<file path="src/rtl/rr_mux_arbiter_if.sv">
// Bundle of the two input streams, the registered output stream, the mux select and the lock flag.
// The master modport is the arbiter side; the slave modport is the surrounding environment.
interface rr_mux_arbiter_if #(
    parameter int WIDTH = 8
);
    logic [WIDTH-1:0] i0_data;
    logic             i0_valid;
    logic             i0_last;
    logic             i0_ready;
    logic [WIDTH-1:0] i1_data;
    logic             i1_valid;
    logic             i1_last;
    logic             i1_ready;
    logic             S;
    logic [WIDTH-1:0] y_data;
    logic             y_valid;
    logic             y_last;
    logic             y_ready;
    logic             locked;

    modport master (
        input  i0_data, i0_valid, i0_last,
        output i0_ready,
        input  i1_data, i1_valid, i1_last,
        output i1_ready,
        output S, y_data, y_valid, y_last, locked,
        input  y_ready
    );

    modport slave (
        output i0_data, i0_valid, i0_last,
        input  i0_ready,
        output i1_data, i1_valid, i1_last,
        input  i1_ready,
        input  S, y_data, y_valid, y_last, locked,
        output y_ready
    );
endinterface

</file>
<file path="src/rtl/rr_mux_arbiter.sv">
// Packet-aware two-channel round-robin arbiter driving the 2:1 mux select and a single
// registered valid/ready output stage, with a word-count watchdog on locked packets.
module rr_mux_arbiter #(
    parameter int WIDTH   = 8,
    parameter int MAX_PKT = 16
) (
    input  logic             clk,
    input  logic             rst_n,
    rr_mux_arbiter_if.master bus
);
    localparam int CW = $clog2(MAX_PKT + 1);
    localparam logic [CW-1:0] CNT_LIM = CW'(MAX_PKT - 1);

    typedef enum logic [0:0] {
        IDLE   = 1'b0,
        LOCKED = 1'b1
    } state_t;

    state_t           state_r, state_n;
    logic             s_r, s_n;
    logic             arm_r, arm_n;
    logic             ptr_r, ptr_n;
    logic [CW-1:0]    cnt_r, cnt_n;
    logic [WIDTH-1:0] y_data_r, y_data_n;
    logic             y_valid_r, y_valid_n;
    logic             y_last_r, y_last_n;

    logic             free_s;
    logic             grant_ok_s;
    logic             rdy0_s;
    logic             rdy1_s;
    logic             xfer_s;
    logic             xlast_s;
    logic [WIDTH-1:0] xdata_s;

    // Handshake decode: arm_r says the registered select was chosen for a live request.
    always_comb begin
        free_s     = ~y_valid_r | bus.y_ready;
        grant_ok_s = (state_r == LOCKED) | arm_r;
        rdy0_s     = free_s & ~s_r & grant_ok_s;
        rdy1_s     = free_s &  s_r & grant_ok_s;
        xfer_s     = (rdy0_s & bus.i0_valid) | (rdy1_s & bus.i1_valid);
        xlast_s    = s_r ? bus.i1_last : bus.i0_last;
        xdata_s    = s_r ? bus.i1_data : bus.i0_data;
    end

    // Packet FSM next state, pointer and watchdog counter.
    always_comb begin
        state_n = state_r;
        ptr_n   = ptr_r;
        cnt_n   = cnt_r;
        case (state_r)
            IDLE: begin
                if (xfer_s) begin
                    if (xlast_s) begin
                        ptr_n = ~s_r;
                    end else begin
                        state_n = LOCKED;
                        cnt_n   = {{(CW-1){1'b0}}, 1'b1};
                    end
                end else begin
                    state_n = IDLE;
                end
            end
            LOCKED: begin
                if (xfer_s) begin
                    if (xlast_s || (cnt_r >= CNT_LIM)) begin
                        state_n = IDLE;
                        ptr_n   = ~s_r;
                        cnt_n   = {CW{1'b0}};
                    end else begin
                        cnt_n = cnt_r + {{(CW-1){1'b0}}, 1'b1};
                    end
                end else begin
                    state_n = LOCKED;
                end
            end
            default: begin
                state_n = IDLE;
                ptr_n   = 1'b0;
                cnt_n   = {CW{1'b0}};
            end
        endcase
    end

    // Select arbitration for the next cycle; frozen while locked or stalled.
    always_comb begin
        s_n   = s_r;
        arm_n = arm_r;
        if (!free_s) begin
            s_n   = s_r;
            arm_n = arm_r;
        end else if (state_n == IDLE) begin
            if (bus.i0_valid && bus.i1_valid) begin
                s_n = ptr_n;
            end else if (bus.i0_valid) begin
                s_n = 1'b0;
            end else if (bus.i1_valid) begin
                s_n = 1'b1;
            end else begin
                s_n = s_r;
            end
            arm_n = s_n ? bus.i1_valid : bus.i0_valid;
        end else begin
            s_n   = s_r;
            arm_n = 1'b0;
        end
    end

    // Output stage next value: load on transfer, drain when free, hold when stalled.
    always_comb begin
        y_data_n  = y_data_r;
        y_last_n  = y_last_r;
        y_valid_n = y_valid_r;
        if (free_s) begin
            y_valid_n = xfer_s;
            if (xfer_s) begin
                y_data_n = xdata_s;
                y_last_n = xlast_s;
            end else begin
                y_data_n = y_data_r;
                y_last_n = y_last_r;
            end
        end else begin
            y_valid_n = y_valid_r;
        end
    end

    // State registers with synchronous active-low reset.
    always_ff @(posedge clk) begin
        if (!rst_n) begin
            state_r   <= IDLE;
            s_r       <= 1'b0;
            arm_r     <= 1'b0;
            ptr_r     <= 1'b0;
            cnt_r     <= {CW{1'b0}};
            y_data_r  <= {WIDTH{1'b0}};
            y_valid_r <= 1'b0;
            y_last_r  <= 1'b0;
        end else begin
            state_r   <= state_n;
            s_r       <= s_n;
            arm_r     <= arm_n;
            ptr_r     <= ptr_n;
            cnt_r     <= cnt_n;
            y_data_r  <= y_data_n;
            y_valid_r <= y_valid_n;
            y_last_r  <= y_last_n;
        end
    end

    assign bus.i0_ready = rdy0_s;
    assign bus.i1_ready = rdy1_s;
    assign bus.S        = s_r;
    assign bus.y_data   = y_data_r;
    assign bus.y_valid  = y_valid_r;
    assign bus.y_last   = y_last_r;
    assign bus.locked   = (state_r == LOCKED);

endmodule

</file>
<file path="src/flat_wrapper.sv">
// flat-port wrapper written by rule: the top's interface ports become plain ports
module rr_mux_arbiter_flat 
#(
    parameter int WIDTH   = 8,
    parameter int MAX_PKT = 16
)
  (clk, rst_n, bus_i0_data, bus_i0_valid, bus_i0_last, bus_i0_ready, bus_i1_data, bus_i1_valid, bus_i1_last, bus_i1_ready, bus_S, bus_y_data, bus_y_valid, bus_y_last, bus_locked, bus_y_ready);
  rr_mux_arbiter_if #(.WIDTH(WIDTH)) bus_i ();
  input  logic clk;
  input  logic rst_n;
  input wire logic [$bits(bus_i.i0_data)-1:0] bus_i0_data;
  input wire logic [$bits(bus_i.i0_valid)-1:0] bus_i0_valid;
  input wire logic [$bits(bus_i.i0_last)-1:0] bus_i0_last;
  output wire logic [$bits(bus_i.i0_ready)-1:0] bus_i0_ready;
  input wire logic [$bits(bus_i.i1_data)-1:0] bus_i1_data;
  input wire logic [$bits(bus_i.i1_valid)-1:0] bus_i1_valid;
  input wire logic [$bits(bus_i.i1_last)-1:0] bus_i1_last;
  output wire logic [$bits(bus_i.i1_ready)-1:0] bus_i1_ready;
  output wire logic [$bits(bus_i.S)-1:0] bus_S;
  output wire logic [$bits(bus_i.y_data)-1:0] bus_y_data;
  output wire logic [$bits(bus_i.y_valid)-1:0] bus_y_valid;
  output wire logic [$bits(bus_i.y_last)-1:0] bus_y_last;
  output wire logic [$bits(bus_i.locked)-1:0] bus_locked;
  input wire logic [$bits(bus_i.y_ready)-1:0] bus_y_ready;
  assign bus_i.i0_data = bus_i0_data;
  assign bus_i.i0_valid = bus_i0_valid;
  assign bus_i.i0_last = bus_i0_last;
  assign bus_i0_ready = bus_i.i0_ready;
  assign bus_i.i1_data = bus_i1_data;
  assign bus_i.i1_valid = bus_i1_valid;
  assign bus_i.i1_last = bus_i1_last;
  assign bus_i1_ready = bus_i.i1_ready;
  assign bus_S = bus_i.S;
  assign bus_y_data = bus_i.y_data;
  assign bus_y_valid = bus_i.y_valid;
  assign bus_y_last = bus_i.y_last;
  assign bus_locked = bus_i.locked;
  assign bus_i.y_ready = bus_y_ready;
  rr_mux_arbiter #(.WIDTH(WIDTH), .MAX_PKT(MAX_PKT)) u_core (.clk(clk), .rst_n(rst_n), .bus(bus_i));
endmodule
</file>
<file path="config.mk">
export PLATFORM = ihp-sg13g2
export DESIGN_NAME = rr_mux_arbiter_flat
export DESIGN_NICKNAME = d
export VERILOG_FILES = /design/src/rtl/rr_mux_arbiter_if.sv /design/src/rtl/rr_mux_arbiter.sv /design/src/flat_wrapper.sv
export SDC_FILE = /design/constraint.sdc
export NUM_CORES = 1
export LEC_CHECK = 0
export BUFFER_PORTS_ARGS = -buffer_cell sg13g2_buf_1
export CORE_AREA = 20 20 83 86
export DETAILED_ROUTE_END_ITERATION = 16
export DIE_AREA = 0 0 103 106
export GPL_ROUTABILITY_DRIVEN = 0
export PLACE_DENSITY = 0.75
export SLEW_MARGIN = 20
export SYNTH_ARGS = -nofsm -noshare
export SYNTH_HDL_FRONTEND = slang
export SYNTH_SLANG_ARGS = --single-unit
</file>
<file path="constraint.sdc">
create_clock -name clk -period 1.28 [get_ports clk]
set_input_delay 0 -clock clk [delete_from_list [all_inputs] [get_ports clk]]
set_output_delay 0 -clock clk [all_outputs]
set_load 0.05 [all_outputs]
</file>
==> flow_summary.yaml, run 1 <==
floorplan:
  ioPinCount: 37
  initial_utilization: 0.487
  die_width_um: 103
  coreArea_um2: 3770
  rows: 16
  die-area_um2: 10900
  nWellTaps: 0
  die_h_um: 106
pwr:
  power.leakage_nw: 101
  power_mw: 1.41
  p_per_area_nw_per_um2: 618
  peakVddDrop_mv: 5.65
logic_synthesis:
  syn_inst: 121
  yosys-top-cells-area: "dfrbpq_1, o21ai_1, nor2_1"
  syn-cell-area_um2: 1840
  yosysUniqueCellTypes: 25
  synth_warnings: 1
  synth_seq_area_share: 0.480
  synth_top_area_share: 0.480
  avgSynthCellArea_um2: 15.2
  yosys.area.top_type: "dfrbpq_1"
  synth_seq_cells: 18
final_layout:
  nets: 208
  antenna-diode-count: 0
  multi_input_area_um2: 853
  fill_cells: 212
  drive_gt1_frac: 0.0541
  synthToLayoutAreaGrowth_pct: 24.5
  seq_area_um2: 882
min_path:
  min_path_cells: 3
  hold_path_end: "u_core.bus.S$_SDFFE_PN0P_"
  hold_class: "input pin to register"
  hp-start: "bus_i1_valid"
timing:
  setup_viol: 0
  timing.fmax_mhz: 879
  hold_ws_ns: 0.0358
  fin_ws_ns: 0.142
  fin_crit_sh: 0.889
  worstMarginPinSlew_ns: 0.230
  grt_setup_unrepaired: "no"
  final.min_clock_period_ns: 1.14
  drv_fanout: 0
  relSlewSlack: 0.908
  drv_slew: 0
  fin_skew_ns: 0.00634
  final_hold_viol_count: 0
  tns_ns: 0
clock_tree:
  clk_latency_ns: 0.19
  cts_root_buffer: "buf_2"
  cts_buffers: 5
  clock_sinks: 18
  cts_buffer_depth: 2
  cts_htree_levels: 2
  clkTransAtPathRegs_ns: 0.06
  cts_tree: "done"
  holdBufCountCts: 0
global_routing:
  grt_pass1_vias: 979
  grt_first_pass_wirelength_mm: 5.78
  overflow: 0
  grt_max_degree: 9
  grt_usage: 0.0495
  grt_antenna_before_repair: 0
worst_setup_path:
  end_kind: "register"
  timing.rr.end: "u_core.bus.y_data[0]$_SDFFE_PN0P_"
  rr_worst_depth: 7
  worstPathRequired_ns: 1.36
  crit_path_max_fanout: 8
  slowest_delay_ns: 0.24
  rrSetupSlack_ns: 0.14
  critical_path_arrival_ns: 1.22
  crit_path_start_kind: "register"
  worstSetupPathType: "register to register"
  reg2reg_from: "u_core.bus.S$_SDFFE_PN0P_"
  crit_chain: "mux2_2 > and3_1 > buf_1 > buf_2 > nand2_1 > o21ai_1 > nor2_1"
  slowest_stage: "dfrbpq_1"
routing:
  via_per_inst: 5.31
  wl_per_cell_um: 19.6
  first_pass_iters: 4
  first_iter_violations: 58
  num_vias: 983
  ant_nets: 0
  drcViolationCount: 0
  routed_wl_mm: 3.63
placement:
  pre_cts_ws_ns: 0.105
  io_buffer_count: 36
  dp_hpwl_mm: 3.06
job:
  cap_violations: 0
run_status:
  status: "finished clean"
==> placed cells by master, fill, tap and decap left out <==
cell,count
tiehi,18
or2_1,2
nor2b_1,11
nor2_1,16
and3_1,2
xnor2_1,1
nor4_1,2
dfrbpq_1,18
nor3_1,1
buf_1,43
and4_1,3
inv_1,7
a21oi_1,12
and2_1,1
a21o_1,2
a221oi_1,2
mux2_2,2
xor2_1,1
nand2_1,12
o21ai_1,15
buf_2,8
nand2b_1,3
nand3_1,3
==> state kept, by name, summed over array words and instances (netlist names) <==
signal / flops
u_core.bus.y_data: 8
u_core.cnt_r: 4
u_core.arm_r: 1
u_core.bus.S: 1
u_core.bus.locked: 1
u_core.bus.y_last: 1
u_core.bus.y_valid: 1
u_core.ptr_r: 1
==> worst max-delay path, delay by kind of cell (launching register included) <==
family	cells	cell delay [ns]
flops	1	0.24
mux	1	0.19
simple gates	3	0.33
compound gates	1	0.05
buf+inv	2	0.23
==> how the worst max path moves through the flow <==
stage | from | end | slack, ns | depth (start not counted)
after floorplan | u_core.bus.S$_SDFFE_PN0P_ | u_core.cnt_r[2]$_SDFFE_PN0P_ | 0.12 | 6
after global placement | u_core.bus.S$_SDFFE_PN0P_ | u_core.bus.y_data[6]$_SDFFE_PN0P_ | 0.14 | 7
after detailed placement | u_core.bus.S$_SDFFE_PN0P_ | u_core.bus.y_data[4]$_SDFFE_PN0P_ | 0.10 | 7
after CTS | u_core.bus.S$_SDFFE_PN0P_ | u_core.bus.y_data[4]$_SDFFE_PN0P_ | 0.09 | 7
after global routing | u_core.bus.S$_SDFFE_PN0P_ | u_core.bus.y_data[0]$_SDFFE_PN0P_ | 0.05 | 7
final | u_core.bus.S$_SDFFE_PN0P_ | u_core.bus.y_data[0]$_SDFFE_PN0P_ | 0.14 | 7
==> layout make-up <==
type,instances,area share
timing repair buffer,46,0.148
inverter,5,0.0119
multi-input combinational,91,0.373
clock buffer,5,0.0198
tie,18,0.0571
sequential,18,0.385
clock inverter,2,0.00476
==> synth_stat cells (all sizes together) <==
master and n:
a21oi 12, xnor2 1, o21ai 15, tiehi 1
mux2 2, nor2b 11, nor4 2, nor3 1
and3 2, xor2 1, nand2b 3, dfrbpq 18
and4 3, a221oi 2, nand2 12, or2 2
buf 6, a21o 2, and2 1, nor2 16
nand3 3, inv 5
==> logic make-up after synthesis <==
kind of cell	Yosys count	share of synthesized area
other	1	0.00395
flip-flops	18	0.480
multiplexers	2	0.0217
buffers and inverters	11	0.0523
AO/OA/AOI/OAI	31	0.163
AND/OR/NAND/NOR	56	0.264
XOR/XNOR	2	0.0158
==> metrics by stage <==
stage               instance area (um^2)  instances   util
global route                        2290        185  0.606
finish                              2290        185  0.606
CTS                                 2280        185  0.605
detailed placement                  2230        178  0.590
floorplan                           1960        138      -
global placement                    2230        178  0.590
==> where the power goes <==
| group | switching, mW | total, mW | internal (mW) |
|---|---|---|---|
| Clock | 0.123 | 0.206 | 0.0822 |
| Sequential | 0.0249 | 0.863 | 0.838 |
| Combinational | 0.233 | 0.347 | 0.113 |
==> metal layers <==
metal | part of all wire | vias up | routed length, um | global-route usage
Metal1 | - | 531 | - | -
Metal2 | 0.50 | 422 | 1820 | 0.127
Metal3 | 0.47 | 30 | 1710 | 0.0783
Metal4 | 0.028 | 0 | 102 | 0
Metal5 | 0 | - | 0 | 0
==> repair_timing <==
| item | CTS | global route |
|---|---|---|
| endpoints found under the hold margin | 0 | 0 |
| endpoints found under the setup margin | 0 | 6 |
| setup buffers | 0 | 0 |
| resized for setup | 0 | 3 |
Power figures use the tool's default switching activity.
==> run 2, diff against run 1 <==
--- a/config.mk
+++ b/config.mk
@@ -5,12 +5,12 @@
 export SDC_FILE = /design/constraint.sdc
 export NUM_CORES = 1
 export LEC_CHECK = 0
-export BUFFER_PORTS_ARGS = -buffer_cell sg13g2_buf_1
-export CORE_AREA = 20 20 83 86
+export BUFFER_PORTS_ARGS = -buffer_cell sg13g2_buf_2
+export CORE_MARGIN = 20
+export CORE_UTILIZATION = 35
 export DETAILED_ROUTE_END_ITERATION = 16
-export DIE_AREA = 0 0 103 106
 export GPL_ROUTABILITY_DRIVEN = 0
-export PLACE_DENSITY = 0.75
+export PLACE_DENSITY = 0.59
 export SLEW_MARGIN = 20
 export SYNTH_ARGS = -nofsm -noshare
 export SYNTH_HDL_FRONTEND = slang
==> run 2 against run 1 <==
Effect of this change: utilization down 12 points; fmax up 1.7%; combinational power up 6.3%; sequential power about the same; clock power up 33%; largest cell class unchanged; global-route usage down 0.45 points; wire length up 6.0%; register-to-register slack better by 0.02 ns.
==> flow_summary.yaml, run 2 (same netlist as run 1, synthesis figures left out) <==
worst_setup_path:
  crit_path_start_kind: "register"
  crit_path_max_fanout: 8
  rrSetupSlack_ns: 0.16
  worstPathRequired_ns: 1.35
  critical_path_arrival_ns: 1.19
  worstSetupPathType: "register to register"
  end_kind: "register"
placement:
  io_buffer_count: 36
  post_dp_cell_area_um2: 2280
  dp_hpwl_mm: 3.20
  place_inst: 176
clock_tree:
  cts_root_buffer: "buf_4"
  cts_buffer_depth: 2
  clk_latency_ns: 0.18
  cts_htree_levels: 2
  cts_buffers: 5
  clock_sinks: 18
  clkTransAtPathRegs_ns: 0.04
  cts_tree: "done"
final_layout:
  antenna-diode-count: 0
  nets: 207
  drive_gt1_frac: 0.250
  layout_common_cells: "buf_2, dfrbpq_1, tiehi, nor2_1, o21ai_1"
  fin_area_um2: 2380
  mostFrequentLayoutCell: "buf_2"
  synthToLayoutAreaGrowth_pct: 29.6
  largest_reg_flops: 8
  postLayoutCoreUtil: 0.486
  finalNonFillerCells: 184
timing:
  grt_setup_unrepaired: "no"
  fin_skew_ns: 0.00313
  drv_fanout: 0
  timing.fmax_mhz: 893
  setup_viol: 0
  final_hold_viol_count: 0
  fin_crit_sh: 0.874
  worstMarginPinSlew_ns: 0.238
  relSlewSlack: 0.905
  tns_ns: 0
  final.min_clock_period_ns: 1.12
  drv_slew: 0
global_routing:
  grt_antenna_before_repair: 0
  grt_pass1_vias: 1004
  grt_max_degree: 9
  overflow: 0
  grt_usage: 0.0451
  grt_first_pass_wirelength_mm: 5.98
floorplan:
  rows: 18
  initial_utilization: 0.375
  ioPinCount: 37
  nWellTaps: 0
  die-area_um2: 12600
  die_width_um: 112
  coreArea_um2: 4900
  die_h_um: 112
min_path:
  hold_class: "input pin to register"
pwr:
  peakVddDrop_mv: 6.14
  p_per_area_nw_per_um2: 633
  power_mw: 1.51
  power.leakage_nw: 164
run_status:
  status: "finished clean"
routing:
  num_vias: 928
  routed_wl_mm: 3.85
  drcViolationCount: 0
  first_iter_violations: 60
  ant_nets: 0
  wl_per_cell_um: 20.9
  first_pass_iters: 4
  via_per_inst: 5.04
job:
  cap_violations: 0
-- run 2: cell types whose count changed in the layout (fill, tap and decap cells not counted), sizes merged --
cell / change
buf: -2
dlygate4sd3: +1
-- run 2: final cells by class --
class                      instances  area, um^2
clock buffer                       5        72.6
clock inverter                     2        10.9
fill                             316        2520
inverter                           5        27.2
multi-input combinational         91         853
sequential                        18         882
tie                               18         131
timing repair buffer              45         406
-- run 2: power by group --
group          switching [mW]  internal (mW)  total (mW)
Combinational           0.236          0.132       0.369
Clock                   0.126          0.148       0.275
Sequential             0.0238          0.842       0.865
-- run 2: metrics by stage --
step           hold WS [ns]  setup slack (ns)
2_1_floorplan        0.0846             0.118
3_3_place_gp          0.200             0.156
3_5_place_dp          0.197             0.122
4_1_cts              0.0101             0.110
5_1_grt             0.00806            0.0199
6_report             0.0231             0.161
-- run 2: worst paths after layout --
check | startpoint | to | depth (start not counted)
hold reg to reg | u_core.cnt_r[3]$_SDFFE_PN0P_ | u_core.cnt_r[3]$_SDFFE_PN0P_ | 2
hold / removal | bus_i1_valid | u_core.bus.S$_SDFFE_PN0P_ | 3
setup reg to reg | u_core.bus.S$_SDFFE_PN0P_ | u_core.bus.y_data[1]$_SDFFE_PN0P_ | 7
setup / recovery | u_core.bus.S$_SDFFE_PN0P_ | u_core.bus.y_data[1]$_SDFFE_PN0P_ | 7
-- run 2: worst max-delay path, cell delays in order, from the launching register on --
cell	delay [ns]
dfrbpq_1	0.22
mux2_2	0.18
and3_1	0.19
buf_2	0.14
buf_2	0.13
nand2_1	0.07
o21ai_1	0.05
nor2_1	0.04
-- run 2: layer usage --
metal / track usage / wire (um) / vias to the layer above
Metal5: 0 / 0 / -
Metal4: 0 / 59 / 0
Metal3: 0.0767 / 1810 / 7
Metal2: 0.107 / 1980 / 392
Metal1: - / - / 529
-- run 2: what timing repair did --
item                                   CTS  global route
gates resized for setup                  0             2
setup endpoints to repair                0             2
hold buffers                             1             0
endpoints found under the hold margin    1             0
setup buffers                            0             0
==> run 3, diff against run 2 <==
--- a/config.mk
+++ b/config.mk
@@ -6,7 +6,6 @@
 export NUM_CORES = 1
 export LEC_CHECK = 0
 export BUFFER_PORTS_ARGS = -buffer_cell sg13g2_buf_2
-export CORE_MARGIN = 20
 export CORE_UTILIZATION = 35
 export DETAILED_ROUTE_END_ITERATION = 16
 export GPL_ROUTABILITY_DRIVEN = 0
==> run 3 against run 2 <==
Effect of this change: flip-flop and latch count unchanged; setup slack lost 0.027 ns; die area down 8.7%; first-iteration DRC count is 17% lower.
==> flow_summary.yaml, run 3 (same netlist as run 1, synthesis figures left out) <==
run_status:
  status: "finished clean"
routing:
  ant_nets: 0
  drcViolationCount: 0
  via_per_inst: 5.27
  wl_per_cell_um: 20.0
  routed_wl_mm: 3.70
  first_iter_violations: 50
  first_pass_iters: 4
  num_vias: 975
clock_tree:
  cts_buffers: 5
  cts_tree: "done"
  cts_buffer_depth: 2
  holdBufCountCts: 0
  cts_htree_levels: 2
  cts_root_buffer: "buf_4"
  clock_sinks: 18
  postCtsSetupBuffers: 0
  clk_latency_ns: 0.19
  clkTransAtPathRegs_ns: 0.04
  post_cts_resized: 0
timing:
  setup_viol: 0
  worstMarginPinSlew_ns: 0.259
  fin_crit_sh: 0.896
  drv_slew: 0
  tns_ns: 0
  timing.fmax_mhz: 872
  fin_skew_ns: 0.00202
  drv_fanout: 0
  relSlewSlack: 0.897
  hold_ws_ns: 0.00621
  final_hold_viol_count: 0
  grt_setup_unrepaired: "no"
  final.min_clock_period_ns: 1.15
final_layout:
  drive_gt1_frac: 0.249
  largest_reg_flops: 8
  layout_common_cells: "buf_2, dfrbpq_1, tiehi, nor2_1, o21ai_1"
  mostFrequentLayoutCell: "buf_2"
  antenna-diode-count: 0
  nets: 208
  synthToLayoutAreaGrowth_pct: 30.3
pwr:
  power.leakage_nw: 160
  p_per_area_nw_per_um2: 633
  peakVddDrop_mv: 3.77
floorplan:
  nWellTaps: 0
  ioPinCount: 37
  initial_utilization: 0.375
  die_h_um: 107
  coreArea_um2: 4900
  die_width_um: 107
  die-area_um2: 11500
  rows: 18
global_routing:
  grt_first_pass_wirelength_mm: 5.90
  grt_max_degree: 9
  grt_usage: 0.0479
  grt_antenna_before_repair: 0
  overflow: 0
  grt_pass1_vias: 1019
job:
  cap_violations: 0
worst_setup_path:
  worstPathRequired_ns: 1.35
  worstSetupPathType: "register to register"
  crit_path_max_fanout: 8
  critical_path_arrival_ns: 1.21
  crit_path_start_kind: "register"
  end_kind: "register"
placement:
  io_buffer_count: 36
  dp_hpwl_mm: 3.01
min_path:
  hold_class: "input pin to register"
-- run 3: cell types whose count changed in the layout (fill, tap and decap cells not counted) --
cell / before / now
buf_1: 5 / 7
buf_2: 39 / 38
buf_8: 0 / 1
dlygate4sd3_1: 1 / 0
-- run 3: metrics by stage --
step	area, um^2	cells	total power, mW	setup slack, ns	utilization
3_5_place_dp	2310	178	1.25	0.139	0.471
2_1_floorplan	1960	138	1.14	0.118	-
6_report	2400	185	1.52	0.133	0.489
5_1_grt	2400	185	1.60	0.0526	0.489
3_3_place_gp	2310	178	1.25	0.169	0.471
4_1_cts	2390	185	1.53	0.127	0.489
-- run 3: final timing paths --
check / startpoint / to / slack, ns / cells after the start
max: u_core.bus.S$_SDFFE_PN0P_ / u_core.bus.y_data[3]$_SDFFE_PN0P_ / 0.13 / 7
min: rst_n / u_core.bus.y_valid$_SDFFE_PN0P_ / 0.006 / 3
max reg2reg: u_core.bus.S$_SDFFE_PN0P_ / u_core.bus.y_data[3]$_SDFFE_PN0P_ / 0.13 / 7
min reg2reg: u_core.cnt_r[3]$_SDFFE_PN0P_ / u_core.cnt_r[3]$_SDFFE_PN0P_ / 0.28 / 2
-- run 3: power by group --
group          total [mW]  switching (mW)  internal (mW)
registers           0.864          0.0221          0.842
logic               0.379           0.239          0.140
clock network       0.274           0.126          0.148
-- run 3: worst max-delay path, cell delays in order, from the launching register on --
cell	delay (ns)
dfrbpq_1	0.21
mux2_2	0.18
and3_1	0.22
buf_2	0.18
buf_1	0.10
nand2_1	0.05
o21ai_1	0.05
nor2_1	0.05
-- run 3: routing by layer --
| layer | routed length [um] | share of wire | vias up | global-route usage |
|---|---|---|---|---|
| Metal3 | 1790 | 0.48 | 18 | 0.0834 |
| Metal5 | 1 | 0.00027 | - | 0 |
| Metal2 | 1810 | 0.49 | 421 | 0.111 |
| Metal4 | 87 | 0.024 | 2 | 0 |
| Metal1 | - | - | 534 | - |
-- run 3: layout make-up --
type / count / area, um^2
tie: 18 / 131
inverter: 5 / 27.2
clock inverter: 2 / 10.9
clock buffer: 5 / 72.6
sequential: 18 / 882
fill: 323 / 2500
multi-input combinational: 91 / 853
timing repair buffer: 46 / 419
